This design was run with modified .lib files in place of the original ASAP7 PDK's. Gate delays, capacitances and power were changed (see the excerpt below), so these are not the results of the original ASAP7. The PDK's .lef, .gds and wire RC files are unchanged.

## config.mk

```make
export PLATFORM = asap7
export DESIGN_NAME = ff_bank_multimode
export DESIGN_NICKNAME = d
export VERILOG_FILES = /design/src/rtl/ff_bank_multimode.sv
export SDC_FILE = /design/constraint.sdc
export NUM_CORES = 1
export LEC_CHECK = 0
export BC_NLDM_LIB_FILES = /design/modified/asap7sc7p5t_AO_RVT_FF_nldm_211120.lib /design/modified/asap7sc7p5t_INVBUF_RVT_FF_nldm_220122.lib /design/modified/asap7sc7p5t_OA_RVT_FF_nldm_211120.lib /design/modified/asap7sc7p5t_SIMPLE_RVT_FF_nldm_211120.lib /design/modified/asap7sc7p5t_SEQ_RVT_FF_nldm_220123.lib
export BUFFER_PORTS_ARGS = -buffer_cell BUFx4_ASAP7_75t_R
export CAP_MARGIN = 0
export CORE_ASPECT_RATIO = 1.75
export CORE_UTILIZATION = 56
export CORNER = BC
export CTS_BUF_LIST = BUFx8_ASAP7_75t_R
export DETAILED_ROUTE_END_ITERATION = 16
export PLACE_DENSITY_LB_ADDON = 0.12
export SLEW_MARGIN = 20
export SYNTH_ARGS = -nofsm -noshare
export SYNTH_HDL_FRONTEND = slang
export SYNTH_SLANG_ARGS = --single-unit
```

## constraint.sdc

```tcl
# times in ps, capacitances in fF
create_clock -name clk -period 140 [get_ports clk]
set_input_delay 7 -clock clk [delete_from_list [all_inputs] [get_ports clk]]
set_output_delay 7 -clock clk [all_outputs]
set_load 2 [all_outputs]
```

## src/rtl/ff_bank_multimode.sv

```systemverilog
// Bank of WIDTH flip-flop channels, each run-time programmable
// as D, T, JK or SR, with enable, sticky SR-conflict and change flags.
module ff_bank_multimode #(
  parameter int              WIDTH   = 8,
  parameter logic [WIDTH-1:0] RST_VAL = {WIDTH{1'b0}}
) (
  input  logic               clk,
  input  logic               rst,
  input  logic               mode_we,
  input  logic [2*WIDTH-1:0] mode_wdata,
  input  logic               en,
  input  logic [WIDTH-1:0]   a,
  input  logic [WIDTH-1:0]   b,
  input  logic               err_clr,
  output logic [WIDTH-1:0]   q,
  output logic [WIDTH-1:0]   qn,
  output logic [2*WIDTH-1:0] mode_q,
  output logic [WIDTH-1:0]   sr_err,
  output logic [WIDTH-1:0]   chg
);

  localparam logic [1:0] M_D  = 2'b00;
  localparam logic [1:0] M_T  = 2'b01;
  localparam logic [1:0] M_JK = 2'b10;
  localparam logic [1:0] M_SR = 2'b11;

  logic [WIDTH-1:0]   st_q, st_d;
  logic [WIDTH-1:0]   stn_q, stn_d;
  logic [2*WIDTH-1:0] mode_reg_q, mode_reg_d;
  logic [WIDTH-1:0]   err_q, err_d;
  logic [WIDTH-1:0]   chg_q, chg_d;
  logic [WIDTH-1:0]   nxt;
  logic [WIDTH-1:0]   cfl;

  always_comb begin
    nxt = st_q;
    cfl = '0;
    for (int i = 0; i < WIDTH; i++) begin
      unique case (mode_reg_q[2*i +: 2])
        M_D:  nxt[i] = a[i];
        M_T:  nxt[i] = st_q[i] ^ a[i];
        M_JK: begin
          unique case ({a[i], b[i]})
            2'b00:   nxt[i] = st_q[i];
            2'b01:   nxt[i] = 1'b0;
            2'b10:   nxt[i] = 1'b1;
            default: nxt[i] = ~st_q[i];
          endcase
        end
        default: begin
          unique case ({a[i], b[i]})
            2'b01:   nxt[i] = 1'b0;
            2'b10:   nxt[i] = 1'b1;
            default: nxt[i] = st_q[i];
          endcase
          cfl[i] = a[i] & b[i];
        end
      endcase
    end
  end

  // a conflict raised this cycle wins over a simultaneous clear
  always_comb begin
    st_d       = en ? nxt : st_q;
    stn_d      = ~st_d;
    chg_d      = en ? (nxt ^ st_q) : '0;
    err_d      = (en ? cfl : '0) | (err_clr ? '0 : err_q);
    mode_reg_d = mode_we ? mode_wdata : mode_reg_q;
  end

  always_ff @(posedge clk) begin
    if (rst) begin
      st_q       <= RST_VAL;
      stn_q      <= ~RST_VAL;
      mode_reg_q <= '0;
      err_q      <= '0;
      chg_q      <= '0;
    end else begin
      st_q       <= st_d;
      stn_q      <= stn_d;
      mode_reg_q <= mode_reg_d;
      err_q      <= err_d;
      chg_q      <= chg_d;
    end
  end

  assign q      = st_q;
  assign qn     = stn_q;
  assign mode_q = mode_reg_q;
  assign sr_err = err_q;
  assign chg    = chg_q;

endmodule

```

## asap7_excerpts/config.mk

```make
# Excerpt of asap7/config.mk
# The design's config.mk overrides what is set with ?=.
export DONT_USE_CELLS          = *x1p*_ASAP7* *xp*_ASAP7*
export DONT_USE_CELLS          += SDF* ICG*
export IO_PLACER_H             ?= M4
export IO_PLACER_V             ?= M5
export PLACE_DENSITY ?= 0.60
export MIN_ROUTING_LAYER       ?= M2
export MIN_CLK_ROUTING_LAYER   ?= M4
export MAX_ROUTING_LAYER       ?= M7
```

## asap7_excerpts/tech.lef

```lef
# Excerpt of asap7/lef/asap7_tech_1x_201209.lef
LAYER M1
  TYPE ROUTING ;
  DIRECTION VERTICAL ;
  PITCH 0.036 ;
  WIDTH 0.018 ;
END M1
LAYER M2
  TYPE ROUTING ;
  DIRECTION HORIZONTAL ;
  WIDTH 0.018 ;
  PITCH 0.045 0.036 ;
END M2
LAYER M3
  TYPE ROUTING ;
  DIRECTION VERTICAL ;
  PITCH 0.036 ;
  WIDTH 0.018 ;
END M3
LAYER M4
  TYPE ROUTING ;
  DIRECTION HORIZONTAL ;
  PITCH 0.048 ;
  WIDTH 0.024 ;
END M4
LAYER M5
  TYPE ROUTING ;
  DIRECTION VERTICAL ;
  PITCH 0.048 ;
  WIDTH 0.024 ;
END M5
LAYER M6
  TYPE ROUTING ;
  DIRECTION HORIZONTAL ;
  PITCH 0.064 ;
  WIDTH 0.032 ;
END M6
LAYER M7
  TYPE ROUTING ;
  DIRECTION VERTICAL ;
  PITCH 0.064 ;
  WIDTH 0.032 ;
  TYPE ROUTING ;
  DIRECTION VERTICAL ;
END M7
# Excerpt of asap7/lef/asap7sc7p5t_28_R_1x_220121a.lef
SITE asap7sc7p5t
  CLASS CORE ;
  SIZE 0.054 BY 0.270 ;
END asap7sc7p5t
```

## asap7_excerpts/setRC.tcl

```tcl
# Excerpt of asap7/setRC.tcl
# Resistance in kohm and capacitance in fF, per um of wire. Final timing uses extracted values instead.
set_layer_rc -layer M2 -resistance 4.62311E-02 -capacitance 1.84542E-01
set_layer_rc -layer M3 -resistance 3.63251E-02 -capacitance 1.53955E-01
set_layer_rc -layer M4 -resistance 2.03083E-02 -capacitance 1.89434E-01
set_layer_rc -layer M5 -resistance 1.93005E-02 -capacitance 1.71593E-01
set_layer_rc -layer M6 -resistance 1.18619E-02 -capacitance 1.76146E-01
set_layer_rc -layer M7 -resistance 1.25311E-02 -capacitance 1.47030E-01
set_wire_rc -signal -resistance 3.23151E-02 -capacitance 1.73323E-01
set_wire_rc -clock -resistance 5.13971E-02 -capacitance 1.44549E-01
```

## asap7_excerpts/modified/cells.lib

```liberty
/* modified .lib: these are not the original PDK's values */
/* An excerpt, not the whole library; the values are the modified ones that the flow read. Cells:
   for some kinds of gate, the type with the most total area after synthesis (run 1). Some cells of
   the worst setup path after synthesis (run 1) are included. Delay tables are given for some arcs
   of that path, cut to the rows and columns near its slews and loads. Of an arc's conditions, only
   those that set its delay on the path are kept. Further tables are examples, with their first few
   index points only. Units and nominal conditions, the same in each file, are given once.
   Everything else is left out. */
/* /design/modified/asap7sc7p5t_AO_RVT_FF_nldm_211120.lib (modified) */
library (asap7sc7p5t_AO_RVT_FF_nldm_211120) {
  delay_model : table_lookup;
  capacitive_load_unit (1,ff);
  leakage_power_unit : "1pW";
  time_unit : "1ps";
  voltage_unit : "1V";
  nom_voltage : 0.77;
  lu_table_template (delay_template_7x7_x1) {
    variable_1 : input_net_transition;
    variable_2 : total_output_net_capacitance;
  }
  cell (AO21x1_ASAP7_75t_R) {
    area : 0.08748;
    leakage_power () {
      value : 47.5688;
    }
    pin (Y) {
      direction : output;
      function : "(A1 * A2) + (B)";
      max_capacitance : 46.08;
      timing () {
        related_pin : "A1";
        timing_sense : positive_unate;
        timing_type : combinational;
        cell_rise (delay_template_7x7_x1) {
          index_1 ("5, 10");
          index_2 ("0.72, 1.44, 2.88");
          values ( \
            "8.61385, 10.2029, 13.0492", \
            "9.22719, 10.8188, 13.6613" \
          );
        }
      }
    }
    pin (A1) {
      direction : input;
      capacitance : 0.539407;
    }
    pin (A2) {
      direction : input;
      capacitance : 0.551731;
    }
    pin (B) {
      direction : input;
      capacitance : 0.551983;
    }
  }
}
/* /design/modified/asap7sc7p5t_INVBUF_RVT_FF_nldm_220122.lib (modified) */
library (asap7sc7p5t_INVBUF_RVT_FF_nldm_211120) {
  lu_table_template (delay_template_7x7_x1) {
    variable_1 : input_net_transition;
    variable_2 : total_output_net_capacitance;
  }
  power_lut_template (power_template_7x7_x1) {
    variable_1 : input_transition_time;
    variable_2 : total_output_net_capacitance;
  }
  cell (BUFx2_ASAP7_75t_R) {
    area : 0.0729;
    leakage_power () {
      value : 72.1922;
    }
    pin (Y) {
      direction : output;
      function : "A";
      max_capacitance : 92.16;
      internal_power () {
        related_pin : "A";
        rise_power (power_template_7x7_x1) {
          index_1 ("5, 10");
          index_2 ("1.44, 2.88, 5.76");
          values ( \
            "0.448361, 0.468822, 0.490539", \
            "0.43494, 0.452757, 0.473431" \
          );
        }
      }
    }
    pin (A) {
      direction : input;
      capacitance : 0.403929;
    }
  }
  cell (BUFx6f_ASAP7_75t_R) {
    area : 0.1458;
    pin (Y) {
      direction : output;
      function : "A";
      max_capacitance : 184.32;
      timing () {
        related_pin : "A";
        timing_sense : positive_unate;
        timing_type : combinational;
        cell_fall (delay_template_7x7_x1) {
          index_1 ("5, 10, 20");
          index_2 ("2.88, 5.76, 11.52");
          values ( \
            "10.8458, 12.3625, 14.9113", \
            "12.4295, 13.9352, 16.5029", \
            "15.2898, 16.8188, 19.3394" \
          );
        }
      }
    }
    pin (A) {
      direction : input;
      capacitance : 0.933212;
    }
  }
  cell (INVx1_ASAP7_75t_R) {
    area : 0.04374;
    leakage_power () {
      value : 17.9389;
    }
    pin (Y) {
      direction : output;
      function : "!A";
      max_capacitance : 46.08;
    }
    pin (A) {
      direction : input;
      capacitance : 0.478601;
    }
  }
  cell (INVx4_ASAP7_75t_R) {
    area : 0.08748;
    pin (Y) {
      direction : output;
      function : "!A";
      max_capacitance : 184.32;
      timing () {
        related_pin : "A";
        timing_sense : negative_unate;
        timing_type : combinational;
        cell_fall (delay_template_7x7_x1) {
          index_1 ("20, 40");
          index_2 ("2.88, 5.76");
          values ( \
            "6.8449, 9.5466", \
            "8.56458, 12.2144" \
          );
        }
      }
    }
    pin (A) {
      direction : input;
      capacitance : 1.81531;
    }
  }
}
/* /design/modified/asap7sc7p5t_OA_RVT_FF_nldm_211120.lib (modified) */
library (asap7sc7p5t_OA_RVT_FF_nldm_211120) {
  lu_table_template (delay_template_7x7_x1) {
    variable_1 : input_net_transition;
    variable_2 : total_output_net_capacitance;
  }
  power_lut_template (power_template_7x7_x1) {
    variable_1 : input_transition_time;
    variable_2 : total_output_net_capacitance;
  }
  cell (OA211x2_ASAP7_75t_R) {
    area : 0.11664;
    leakage_power () {
      value : 97.7843;
    }
    pin (Y) {
      direction : output;
      function : "(A1 * B * C) + (A2 * B * C)";
      max_capacitance : 92.16;
      timing () {
        related_pin : "C";
        timing_sense : positive_unate;
        timing_type : combinational;
        when : "(A1 * A2 * B)";
        cell_fall (delay_template_7x7_x1) {
          index_1 ("5, 10, 20, 40");
          index_2 ("1.44, 2.88");
          values ( \
            "20.9006, 23.137", \
            "22.0764, 24.323", \
            "24.6025, 26.8529", \
            "30.0654, 32.3174" \
          );
        }
      }
      internal_power () {
        related_pin : "C";
        when : "(!A1 * A2 * B)";
        rise_power (power_template_7x7_x1) {
          index_1 ("5, 10, 20");
          index_2 ("1.44, 2.88");
          values ( \
            "0.367644, 0.377255", \
            "0.364235, 0.37352", \
            "0.360003, 0.367848" \
          );
        }
      }
    }
    pin (A1) {
      direction : input;
      capacitance : 0.367993;
    }
    pin (A2) {
      direction : input;
      capacitance : 0.387885;
    }
    pin (B) {
      direction : input;
      capacitance : 0.297172;
    }
    pin (C) {
      direction : input;
      capacitance : 0.304137;
    }
  }
  cell (OA33x2_ASAP7_75t_R) {
    area : 0.1458;
    pin (Y) {
      direction : output;
      function : "(A1 * B1) + (A1 * B2) + (A1 * B3) + (A2 * B1) + (A2 * B2) + (A2 * B3) + (A3 * B1) + (A3 * B2) + (A3 * B3)";
      max_capacitance : 92.16;
      timing () {
        related_pin : "B2";
        timing_sense : positive_unate;
        timing_type : combinational;
        when : "(A1 * !A2 * !A3 * !B1 * !B3)";
        cell_fall (delay_template_7x7_x1) {
          index_1 ("5, 10, 20");
          index_2 ("1.44, 2.88");
          values ( \
            "19.8062, 22.349", \
            "20.5797, 23.1229", \
            "22.2547, 24.7937" \
          );
        }
      }
    }
    pin (A1) {
      direction : input;
      capacitance : 0.393401;
    }
    pin (A2) {
      direction : input;
      capacitance : 0.373597;
    }
    pin (A3) {
      direction : input;
      capacitance : 0.417209;
    }
    pin (B1) {
      direction : input;
      capacitance : 0.416729;
    }
    pin (B2) {
      direction : input;
      capacitance : 0.40352;
    }
    pin (B3) {
      direction : input;
      capacitance : 0.441241;
    }
  }
}
/* /design/modified/asap7sc7p5t_SIMPLE_RVT_FF_nldm_211120.lib (modified) */
library (asap7sc7p5t_SIMPLE_RVT_FF_nldm_250407) {
  lu_table_template (delay_template_7x7) {
    variable_1 : input_net_transition;
    variable_2 : total_output_net_capacitance;
  }
  cell (AND4x1_ASAP7_75t_R) {
    area : 0.10206;
    cell_leakage_power : 52.3301;
    leakage_power () {
      value : 52.3301;
    }
    pin (Y) {
      direction : output;
      function : "(A * B * C * D)";
      max_capacitance : 46.08;
      timing () {
        related_pin : "A";
        timing_sense : positive_unate;
        timing_type : combinational;
        cell_rise (delay_template_7x7) {
          index_1 ("5, 10, 20");
          index_2 ("0.72, 1.44");
          values ( \
            "17.5116, 20.166", \
            "18.5765, 21.2298", \
            "20.9605, 23.6017" \
          );
        }
      }
    }
    pin (A) {
      direction : input;
      capacitance : 0.460313;
    }
    pin (B) {
      direction : input;
      capacitance : 0.429701;
    }
    pin (C) {
      direction : input;
      capacitance : 0.428478;
    }
    pin (D) {
      direction : input;
      capacitance : 0.441039;
    }
  }
  cell (NAND2x1_ASAP7_75t_R) {
    area : 0.08748;
    cell_leakage_power : 67.181;
    leakage_power () {
      value : 67.181;
    }
    pin (Y) {
      direction : output;
      function : "(!A) + (!B)";
      max_capacitance : 46.08;
      timing () {
        related_pin : "A";
        timing_sense : negative_unate;
        timing_type : combinational;
        cell_rise (delay_template_7x7) {
          index_1 ("5, 10");
          index_2 ("0.72, 1.44");
          values ( \
            "5.35091, 6.73247", \
            "6.48185, 7.87166" \
          );
        }
      }
    }
    pin (A) {
      direction : input;
      capacitance : 1.08977;
    }
    pin (B) {
      direction : input;
      capacitance : 1.09136;
    }
  }
  cell (NOR2x1_ASAP7_75t_R) {
    area : 0.08748;
    cell_leakage_power : 25.6888;
    leakage_power () {
      value : 25.6888;
    }
    pin (Y) {
      direction : output;
      function : "(!A * !B)";
      max_capacitance : 46.08;
      timing () {
        related_pin : "A";
        timing_sense : negative_unate;
        timing_type : combinational;
        cell_rise (delay_template_7x7) {
          index_1 ("5, 10");
          index_2 ("0.72, 1.44");
          values ( \
            "7.2763, 9.30214", \
            "8.58328, 10.6738" \
          );
        }
      }
    }
    pin (A) {
      direction : input;
      capacitance : 0.882446;
    }
    pin (B) {
      direction : input;
      capacitance : 0.894394;
    }
  }
  cell (OR3x1_ASAP7_75t_R) {
    area : 0.08748;
    cell_leakage_power : 51.6928;
    leakage_power () {
      value : 51.6928;
    }
    pin (Y) {
      direction : output;
      function : "(A) + (B) + (C)";
      max_capacitance : 46.08;
      timing () {
        related_pin : "A";
        timing_sense : positive_unate;
        timing_type : combinational;
        cell_rise (delay_template_7x7) {
          index_1 ("5, 10, 20");
          index_2 ("0.72, 1.44");
          values ( \
            "8.88712, 10.7388", \
            "10.1391, 11.9931", \
            "11.8491, 13.7299" \
          );
        }
      }
    }
    pin (A) {
      direction : input;
      capacitance : 0.594862;
    }
    pin (B) {
      direction : input;
      capacitance : 0.558;
    }
    pin (C) {
      direction : input;
      capacitance : 0.588104;
    }
  }
}
/* /design/modified/asap7sc7p5t_SEQ_RVT_FF_nldm_220123.lib (modified) */
library (asap7sc7p5t_SEQ_RVT_FF_nldm_220123) {
  lu_table_template (delay_template_7x7) {
    variable_1 : input_net_transition;
    variable_2 : total_output_net_capacitance;
  }
  power_lut_template (passive_power_template_7x1) {
    variable_1 : input_transition_time;
  }
  cell (DFFHQNx1_ASAP7_75t_R) {
    area : 0.2916;
    leakage_power () {
      value : 75.349;
    }
    pin (QN) {
      direction : output;
      function : "IQN";
      max_capacitance : 46.08;
      timing () {
        related_pin : "CLK";
        timing_sense : non_unate;
        timing_type : rising_edge;
        cell_rise (delay_template_7x7) {
          index_1 ("5, 10, 20");
          index_2 ("2.88, 5.76");
          values ( \
            "36.5783, 44.4186", \
            "37.9021, 45.76", \
            "40.1368, 47.9784" \
          );
        }
      }
    }
    pin (CLK) {
      direction : input;
      capacitance : 0.469809;
      internal_power () {
        when : "(!D * !QN)";
        fall_power (passive_power_template_7x1) {
          index_1 ("5, 10");
          values ( \
            "0.934321, 0.926779" \
          );
        }
      }
    }
    pin (D) {
      direction : input;
      capacitance : 0.559215;
    }
    ff (IQN,IQNN) {
      clocked_on : "CLK";
      next_state : "!D";
    }
  }
}
```

(results with the modified .lib)
; ---- The excerpt's cells in the synthesized netlist (run 1)
[synth_cell_usage]
columns = cell, count, total_area_um2
row1 = DFFHQNx1, 48, 13.997
row2 = OA211x2, 30, 3.499
row3 = BUFx2, 43, 3.135
row4 = INVx1, 57, 2.493
row5 = NAND2x1, 22, 1.925
row6 = NOR2x1, 14, 1.225
row7 = OR3x1, 13, 1.137
row8 = AND4x1, 11, 1.123
row9 = AO21x1, 11, 0.962
row10 = BUFx6f, 4, 0.583
row11 = INVx4, 2, 0.175
row12 = OA33x2, 1, 0.146
row13 = types not in the excerpt (19), 121, 12.014
row14 = all cells, 377, 42.413

; ---- Worst setup path after synthesis (run 1), arc by arc
; No wires, ideal clock.
[synth_path_start]
path_type = reg-to-reg
launch_clk_at_ps = 0.0
[synth_path_arcs]
columns = cell, arc, edges, input_transition_ps, load_fF, arc_delay_ps
row1 = DFFHQNx1, CLK->QN, rise->rise, 0.0, 4.17, 38.8
row2 = INVx4, A->Y, rise->fall, 28.5, 4.62, 9.4
row3 = OA211x2, C->Y, fall->fall, 11.6, 0.40, 20.9
row4 = OA33x2, B2->Y, fall->fall, 6.6, 0.30, 18.0
row5 = OA211x2, C->Y, fall->fall, 6.9, 0.93, 20.6
row6 = BUFx6f, A->Y, fall->fall, 7.7, 0.56, 10.5
[synth_capture]
arrival_ps = 118.2
required_time_ps = 136.2
path_slack_ps = 18.1

(results with the modified .lib)
==> reports/qor.txt, run 1 <==
status: finished clean
Mapped Area: 42.4 um^2
area delta synth->final: 21.2%
DRT Pass-1 Iters: 2
buffers and inverters on the worst path: 2
GRT Util Overall: 9.00%
Min Hold Slack: 2.78 ps
Final Hold Viols: 0
GRT overflow: 0
Clock Skew: 1.37 ps
Leakage: 23.5 nW
pwr dens: 32400 nW/um^2
Psw: 0.000321 W
clk slew on worst S/H paths: 13 ps
DP Wirelength: 638 um
share of layout cells above drive strength 1: 48.5%
Final Util: 69.4%
Post-route DRC: 0
Placed Area: 49.3 um^2
Slew Viols, Final: 0
setup_tns: 0 ps
WL final: 824 um
CTS tree: done
Fillers: 414
Final period util: 84.4%
# diodes: 0
Max-Slew Margin vs Limit: 83.8%
placed cell count: 494
Synth cell types: 31
Final Non-Filler Cells: 515
slowest cell delay on critical path: 48 ps
Hold/Removal Path Class: in -> reg
Die Y: 13.5 um
initial DRC count: 65
vias: 3263
initial cell density of the core: 57.2%
total CTS buffers: 5
Setup Fix Bufs, Post-CTS: 0
die width: 8.58 um
Worst Path Required: 133 ps
Crit. End Element: output pin
Syn Nets: 414
worst skew pair latency: 33 ps
fin area: 51.4 um^2
Max-Cap Viols: 0
Worst EP arrival: 111 ps
WL/cell: 1.60 um
Slowest-stage cell, CP: DFFHQNx1
maximum vdd ir drop: 10400 uV
Clock Tree Root: BUFx8
Core Rows: 42
core area: 74.1 um^2
global-route wire length before repair: 1.38 mm
post-synthesis sequential area ratio: 33.0%
FMAX: 8.47 GHz
Detail Route Antenna Nets: 0
Port-buffer cells: 84
synthesized flop and latch total: 48
Syn Area/Cell: 0.113 um^2
yosys warns: 1
CTS sink cnt: 48
Int Pwr: 0.00135 W
switching part of the total: 19.2%
via count of the first global-routing pass: 3272
startpoint types: register
CP top delay family: flip-flops
largest net degree at the start of global routing: 33
Slew @ Worst Pin: 52.0 ps
vias per inst: 6.34
H-tree Lvls: 2
Max FO, Critical Path: 8
endpoints failing setup: 0
RePlAce Congestion: 0.548
Final Critical Period: 118 ps
Layout Nets: 467
Crit Path Class: reg -> out
top-level I/O count: 85
worst path cell trace: INVx2 > BUFx4
DIE AREA: 116 um^2
Clock power frac: 30.6%
combinational share of power: 25.1%
Mapped Cells: 377
Longest Clk Path Bufs: 2
RSZ-0062 raised after global routing: no
Seq pwr share: 44.3%
power by group through the flow:
stage	Clock (W)	Sequential, W	Combinational, W
3_3_place_gp	0	0.000758	0.000402
5_1_grt	0.000529	0.000741	0.000432
4_1_cts	0.000514	0.000739	0.000420
3_5_place_dp	0	0.000758	0.000404
6_report	0.000510	0.000739	0.000418
2_1_floorplan	0	0.000744	0.000297
cell families after synthesis:
family | count (synthesis) | share of synthesized area, %
DFF | 48 | 33.0
buffers and inverters | 134 | 19.5
and+or+nand+nor | 96 | 21.2
AOI/OAI and AO/OA | 99 | 26.3
path summary, 6_finish.rpt:
| kind | startpoint | endpoint | slack, ps | cells after the start |
|---|---|---|---|---|
| setup / recovery | q[7] | q[7] | 22 | 2 |
| hold / removal | b[0] | qn[0] | 3 | 4 |
| setup reg to reg | mode_q[1] | q[0] | 23 | 4 |
| hold reg to reg | sr_err[4] | sr_err[4] | 37 | 2 |
cells in the mapped netlist, drive strengths merged:
cell type  instances  share of area [%]
OA21              31                7.5
AND3               6                1.2
OA33               1               0.34
NOR2              14                2.9
AND5               8                2.2
AOI221             1               0.48
OR3               13                2.7
AND2               8                1.8
BUF               52                9.9
NAND2             22                4.5
OR2                5                1.0
AOI21              4                1.1
AND4              11                2.6
AO21              14                3.0
OR4                9                2.2
AO32               2               0.55
OA211             30                8.3
DFFHQN            48                 33
OAI21              4                1.1
INV               82                9.7
AO22               3               0.93
AO221              6                2.1
AOI22              3                1.0
registers in the layout, summed over array words and instances (netlist names):
| register | flops |
|---|---|
| chg | 8 |
| mode_q | 16 |
| q | 8 |
| qn | 8 |
| sr_err | 8 |
worst reg2reg max path, delay by kind of cell, from the launching register on:
kind / cells / stage delay (ps)
AO/OA/AOI/OAI: 2 / 36
buffers and inverters: 1 / 8
flip-flops: 1 / 48
AND/OR/NAND/NOR: 1 / 21
timing repair:
item / CTS / global route
resized for setup: 0 / 0
endpoints found under the hold margin: 18 / 0
hold buffers: 13 / 0
layout make-up:
| class | instances | area [um^2] | area share [%] |
|---|---|---|---|
| multi-input cells | 195 | 20.1 | 39.2 |
| well taps | 84 | 2.45 | 4.76 |
| inverters | 82 | 4.10 | 7.97 |
| clock buffers | 5 | 0.875 | 1.70 |
| flip-flops and latches | 48 | 14.0 | 27.2 |
| clock inverters | 3 | 0.262 | 0.510 |
| repair buffers | 98 | 9.61 | 18.7 |
layer usage:
metal,track usage (%),routed length (um)
M4,3.58,79
M2,15.8,267
M5,3.24,34
M3,20.8,443
M6,0,0
M7,0,0
metrics by stage:
| stage | setup slack, ps | power [W] |
|---|---|---|
| 3_5_place_dp | 24.2 | 0.00116 |
| 6_report | 21.9 | 0.00167 |
| 2_1_floorplan | 18.1 | 0.00104 |
| 4_1_cts | 22.0 | 0.00167 |
| 3_3_place_gp | 26.3 | 0.00116 |
| 5_1_grt | 18.5 | 0.00170 |
layout by cell type (no fill, tap or decap), drive strengths merged, types with 3 or more instances in the layout:
master / count
BUF: 103
INV: 85
DFFHQN: 48
OA21: 31
OA211: 30
NAND2: 22
NOR2: 14
AO21: 14
OR3: 13
AND4: 11
OR4: 9
AND5: 8
AND2: 8
AND3: 6
AO221: 6
OR2: 5
AOI21: 4
OAI21: 4
AOI22: 3
AO22: 3
No activity file was read; power rests on OpenSTA's default activity.
==> run 2: changes to the inputs <==
--- a/config.mk
+++ b/config.mk
@@ -5,6 +5,7 @@
 export SDC_FILE = /design/constraint.sdc
 export NUM_CORES = 1
 export LEC_CHECK = 0
+export ABC_AREA = 1
 export BC_NLDM_LIB_FILES = /design/modified/asap7sc7p5t_AO_RVT_FF_nldm_211120.lib /design/modified/asap7sc7p5t_INVBUF_RVT_FF_nldm_220122.lib /design/modified/asap7sc7p5t_OA_RVT_FF_nldm_211120.lib /design/modified/asap7sc7p5t_SIMPLE_RVT_FF_nldm_211120.lib /design/modified/asap7sc7p5t_SEQ_RVT_FF_nldm_220123.lib
 export BUFFER_PORTS_ARGS = -buffer_cell BUFx4_ASAP7_75t_R
 export CAP_MARGIN = 0
==> constraint.sdc (replaced) <==
# times in ps, capacitances in fF
create_clock -name clk -period 122 [get_ports clk]
set_input_delay 6.1 -clock clk [delete_from_list [all_inputs] [get_ports clk]]
set_output_delay 6.1 -clock clk [all_outputs]
set_load 2 [all_outputs]
(results with the modified .lib)
==> reports/qor.txt, run 2 <==
Yosys top cell by area: DFFHQNx1
DRT Pass-1 Iters: 3
Setup Fix Bufs, Post-CTS: 0
CTS tree: done
Longest Clk Path Bufs: 2
Syn Nets: 404
Final Hold Viols: 0
Final Util: 73.2%
WL/cell: 1.49 um
top post-synthesis cells by count: 52 x INVx1, 48 x DFFHQNx1, 44 x NAND2x1
Max-Cap Viols: 0
top cell type's share of synthesized area: 32.6%
fin area: 54.7 um^2
Mapped Cells: 367
yosys warns: 1
sequential cell area: 14.0 um^2
Crit. End Element: output pin
multi-input logic area: 20.2 um^2
worst skew pair latency: 33 ps
total CTS buffers: 5
commonest non-fill, non-tap cells in the layout: 84 x BUFx4, 54 x INVx1, 48 x DFFHQNx1, 46 x BUFx2, 44 x NAND2x1
vias per inst: 5.73
Hold/Removal Path Class: in -> reg
top-level I/O count: 85
endpoints failing setup: 0
# diodes: 0
WL final: 825 um
vias: 3167
setup_tns: 0 ps
Main synth FF type: DFFHQNx1
GRT Util Overall: 8.96%
Die Y: 13.6 um
Synth area leaders: DFFHQNx1 33%, OA21x2 9.7%, NAND2x1 9.0%
Clock Skew: 1.22 ps
CP Launch Point: q[6]
largest net degree at the start of global routing: 20
Port-buffer cells: 84
Crit Path Class: reg -> out
post-synthesis sequential area ratio: 32.6%
core area: 74.7 um^2
Synth cell types: 26
share of layout cells above drive strength 1: 46.5%
Mapped Area: 43.0 um^2
Syn Area/Cell: 0.117 um^2
Core Rows: 42
GRT overflow: 0
die width: 8.62 um
initial cell density of the core: 57.6%
Slew Viols, Final: 0
ys async rst share: 0%
Leakage: 23.5 nW
Worst Path Required: 116 ps
most used standard cell by instance count after synthesis: INVx1
most common cell after layout, fill and taps aside: BUFx4
final setup margin: 4.11 ps
Fillers: 418
worst flop-to-flop path startpoint: mode_q[0]
RePlAce Congestion: 0.536
Placed Area: 50.3 um^2
HP Start: mode_wdata[8]
Slew @ Worst Pin: 62.0 ps
global-route wire length before repair: 1.35 mm
status: finished clean
via count of the first global-routing pass: 3149
FMAX: 8.48 GHz
maximum vdd ir drop: 11600 uV
clk slew on worst S/H paths: 12 ps
CTS sink cnt: 48
Post-route DRC: 0
Clock Tree Root: BUFx8
RSZ-0062 raised after global routing: no
Final period util: 96.6%
Min Hold Slack: 0.906 ps
Worst EP arrival: 112 ps
pwr dens: 35400 nW/um^2
Detail Route Antenna Nets: 0
Max FO, Critical Path: 6
Largest register FFs: 16
startpoint types: register
H-tree Lvls: 2
Layout Nets: 505
DP Worst Slack: 14.8 ps
PostCTS Resize Cnt: 0
DIE AREA: 117 um^2
area delta synth->final: 27.1%
Final Critical Period: 118 ps
synthesized flop and latch total: 48
Max-Slew Margin vs Limit: 80.6%
DP Wirelength: 647 um
initial DRC count: 34
[run 2: cell count changes after synthesis, moves of 13 or more]
cell     delta
OAI21x1    +21
AOI21x1    +24
NAND2x1    +22
BUFx3      +16
OA211x2    -30
OR3x1      -13
BUFx2      -31
[run 2: cell families (layout without fill, tap and decap cells)]
| group | Yosys count | after routing | synth area share [%] |
|---|---|---|---|
| buffers and inverters | 125 | 227 | 20.4 |
| AND/OR/NAND/NOR | 77 | 77 | 17.1 |
| AO/OA/AOI/OAI | 117 | 117 | 29.9 |
| flip-flops | 48 | 48 | 32.6 |
[run 2: worst max-delay path: stages (launching register included)]
cell and delay (ps):
DFFHQNx1 45, INVx2 13, BUFx4 21
[run 2: timing repair]
action,4_1_cts,5_1_grt
setup endpoints to repair,0,0
hold endpoints to repair,41,7
hold buffers,39,7
[run 2: layer usage]
layer / global-route usage [%] / vias up / routed length [um]
M3: 20.6 / 154 / 449
M4: 2.98 / 50 / 59
M5: 3.61 / 0 / 43
M6: 0 / 0 / 0
M1: - / 1327 / -
M7: 0 / - / 0
M2: 16.1 / 1636 / 273
[run 2: worst paths after layout]
kind | to | slack, ps | cells after the start
max | q[6] | 4 | 2
min | mode_q[8] | 0.9 | 3
max reg2reg | q[0] | 19 | 6
min reg2reg | sr_err[7] | 37 | 3
[run 2: where the power goes]
group | total [W] | internal [W] | switching [W]
combinational | 0.000541 | 0.000360 | 0.000182
clock | 0.000553 | 0.000380 | 0.000173
sequential | 0.000842 | 0.000810 | 0.0000322
[run 2: cell type report]
cell class,count,share of cell area [%]
timing repair buffer,137,23.0
clock inverter,3,0.267
inverter,82,8.00
clock buffer,5,1.60
tap,84,4.48
multi-input combinational,194,37.0
sequential,48,25.6
[run 2: metrics by stage]
stage          total power, W  cells
3_3_place_gp          0.00135    499
2_1_floorplan         0.00122    367
3_5_place_dp          0.00135    499
5_1_grt               0.00198    553
6_report              0.00194    553
4_1_cts               0.00193    546
==> run 3: changes to the inputs <==
==> constraint.sdc (replaced) <==
# times in ps, capacitances in fF
create_clock -name clk -period 122 [get_ports clk]
set_input_delay 24.4 -clock clk [delete_from_list [all_inputs] [get_ports clk]]
set_output_delay 24.4 -clock clk [all_outputs]
set_load 2 [all_outputs]
(results with the modified .lib)
==> reports/qor.txt, run 3 (synthesis results as in run 2) <==
clk slew on worst S/H paths: 11 ps
Leakage: 25.9 nW
Largest register FFs: 16
wire length on M2: 295 um
Final Hold Viols: 0
maximum vdd ir drop: 13400 uV
Hold/Removal Path Class: in -> reg
commonest non-fill, non-tap cells in the layout: 78 x BUFx4, 59 x BUFx3, 52 x INVx1, 44 x NAND2x1
DP Wirelength: 667 um
combinational share of power: 31.5%
Detail Route Antenna Nets: 0
vias per inst: 5.75
die width: 8.62 um
Min Hold Slack: 3.97 ps
Seq pwr share: 41.3%
multi-input logic area: 20.2 um^2
Slew @ Worst Pin: 63.1 ps
largest net degree at the start of global routing: 17
Final Critical Period: 119 ps
DRT Pass-1 Iters: 4
initial DRC count: 27
Max FO, Critical Path: 3
Layout Nets: 513
reg2reg setup slack: 14 ps
Longest Clk Path Bufs: 2
status: finished clean
GRT overflow: 0
Final period util: 97.8%
sequential cell area: 14.1 um^2
core area: 74.7 um^2
Worst EP arrival: 95 ps
reg2reg end: qn[3]
Int Pwr: 0.00162 W
Slew Viols, Final: 0
Die Y: 13.6 um
via count of the first global-routing pass: 3193
Psw: 0.000393 W
global-route wire length before repair: 1.39 mm
CTS Hold Buffers Added: 0
startpoint types: register
Max-Slew Margin vs Limit: 80.3%
Crit. End Element: output pin
CTS tree: done
CP Launch Point: q[1]
switching part of the total: 19.5%
Crit Path Class: reg -> out
Post-route DRC: 0
R2R depth: 7
H-tree Lvls: 2
GRT Util Overall: 9.22%
WL final: 879 um
DIE AREA: 117 um^2
initial cell density of the core: 57.6%
M3 routed wirelength: 475 um
WL/cell: 1.57 um
worst skew pair latency: 33 ps
M4 WL post-DR: 64 um
Fillers: 409
Clock Tree Root: BUFx8
endpoints failing setup: 0
Worst Path Required: 98 ps
crit path capture: q[1]
share of layout cells above drive strength 1: 49.2%
Max-Cap Viols: 0
top-level I/O count: 85
most common cell after layout, fill and taps aside: BUFx4
Port-buffer cells: 84
Top Metal Used: M5
Clock Skew: 1.41 ps
Clock power frac: 27.2%
CTS sink cnt: 48
vias: 3220
FMAX: 8.38 GHz
Core Rows: 42
area delta synth->final: 30.9%
total CTS buffers: 5
worst flop-to-flop path startpoint: mode_q[7]
RePlAce Congestion: 0.562
Final Non-Filler Cells: 560
placed cell count: 503
pwr dens: 35700 nW/um^2
# diodes: 0
[run 3: metal layers]
layer  track usage, %  vias up
M7                  0        -
M6                  0        0
M5               3.79        0
M4               2.84       46
M3               21.1      162
M2               16.8     1670
M1                  -     1342
[run 3: power by group through the flow]
stage / clock [W] / sequential, W / combinational [W]
floorplan: 0 / 0.000845 / 0.000373
CTS: 0.000552 / 0.000831 / 0.000581
detailed placement: 0 / 0.000863 / 0.000502
global placement: 0 / 0.000863 / 0.000500
finish: 0.000548 / 0.000831 / 0.000634
global route: 0.000571 / 0.000832 / 0.000652
[run 3: critical path, stage by stage, from the launching register on]
cell      delay (ps)
DFFHQNx2          38
INVx3              7
BUFx4             17
[run 3: what timing repair did]
item                       in CTS  in global routing
cloned                          0                  0
setup endpoints to repair      22                 15
resized for setup               9                  7
setup buffers                  27                 23
[run 3: layout make-up]
cell class,instances,area share [%]
multi-input combinational,194,35.9
timing repair buffer,145,25.1
sequential,48,25.0
inverter,82,7.85
tap,84,4.35
clock buffer,5,1.55
clock inverter,2,0.207
[run 3: worst min path at each step]
stage,startpoint,endpoint,slack [ps],cells past startpoint
3_5_place_dp,sr_err[5],sr_err[5],37,3
2_1_floorplan,a[3],q[3],29,3
6_report,rst,sr_err[6],4,2
5_1_grt,rst,sr_err[6],3,2
3_3_place_gp,sr_err[7],sr_err[7],37,3
4_1_cts,rst,sr_err[6],4,2
[run 3: per-stage QoR]
stage          area [um^2]  utilization (%)  power, W  TNS, ps  setup WS [ps]
2_1_floorplan         43.0                -   0.00122        0           19.3
3_3_place_gp          50.7             67.9   0.00136        0           10.6
3_5_place_dp          50.7             67.9   0.00136        0           9.90
4_1_cts               54.2             72.5   0.00196        0          0.147
5_1_grt               56.3             75.4   0.00206   -0.178         -0.178
6_report              56.3             75.4   0.00201        0           2.67
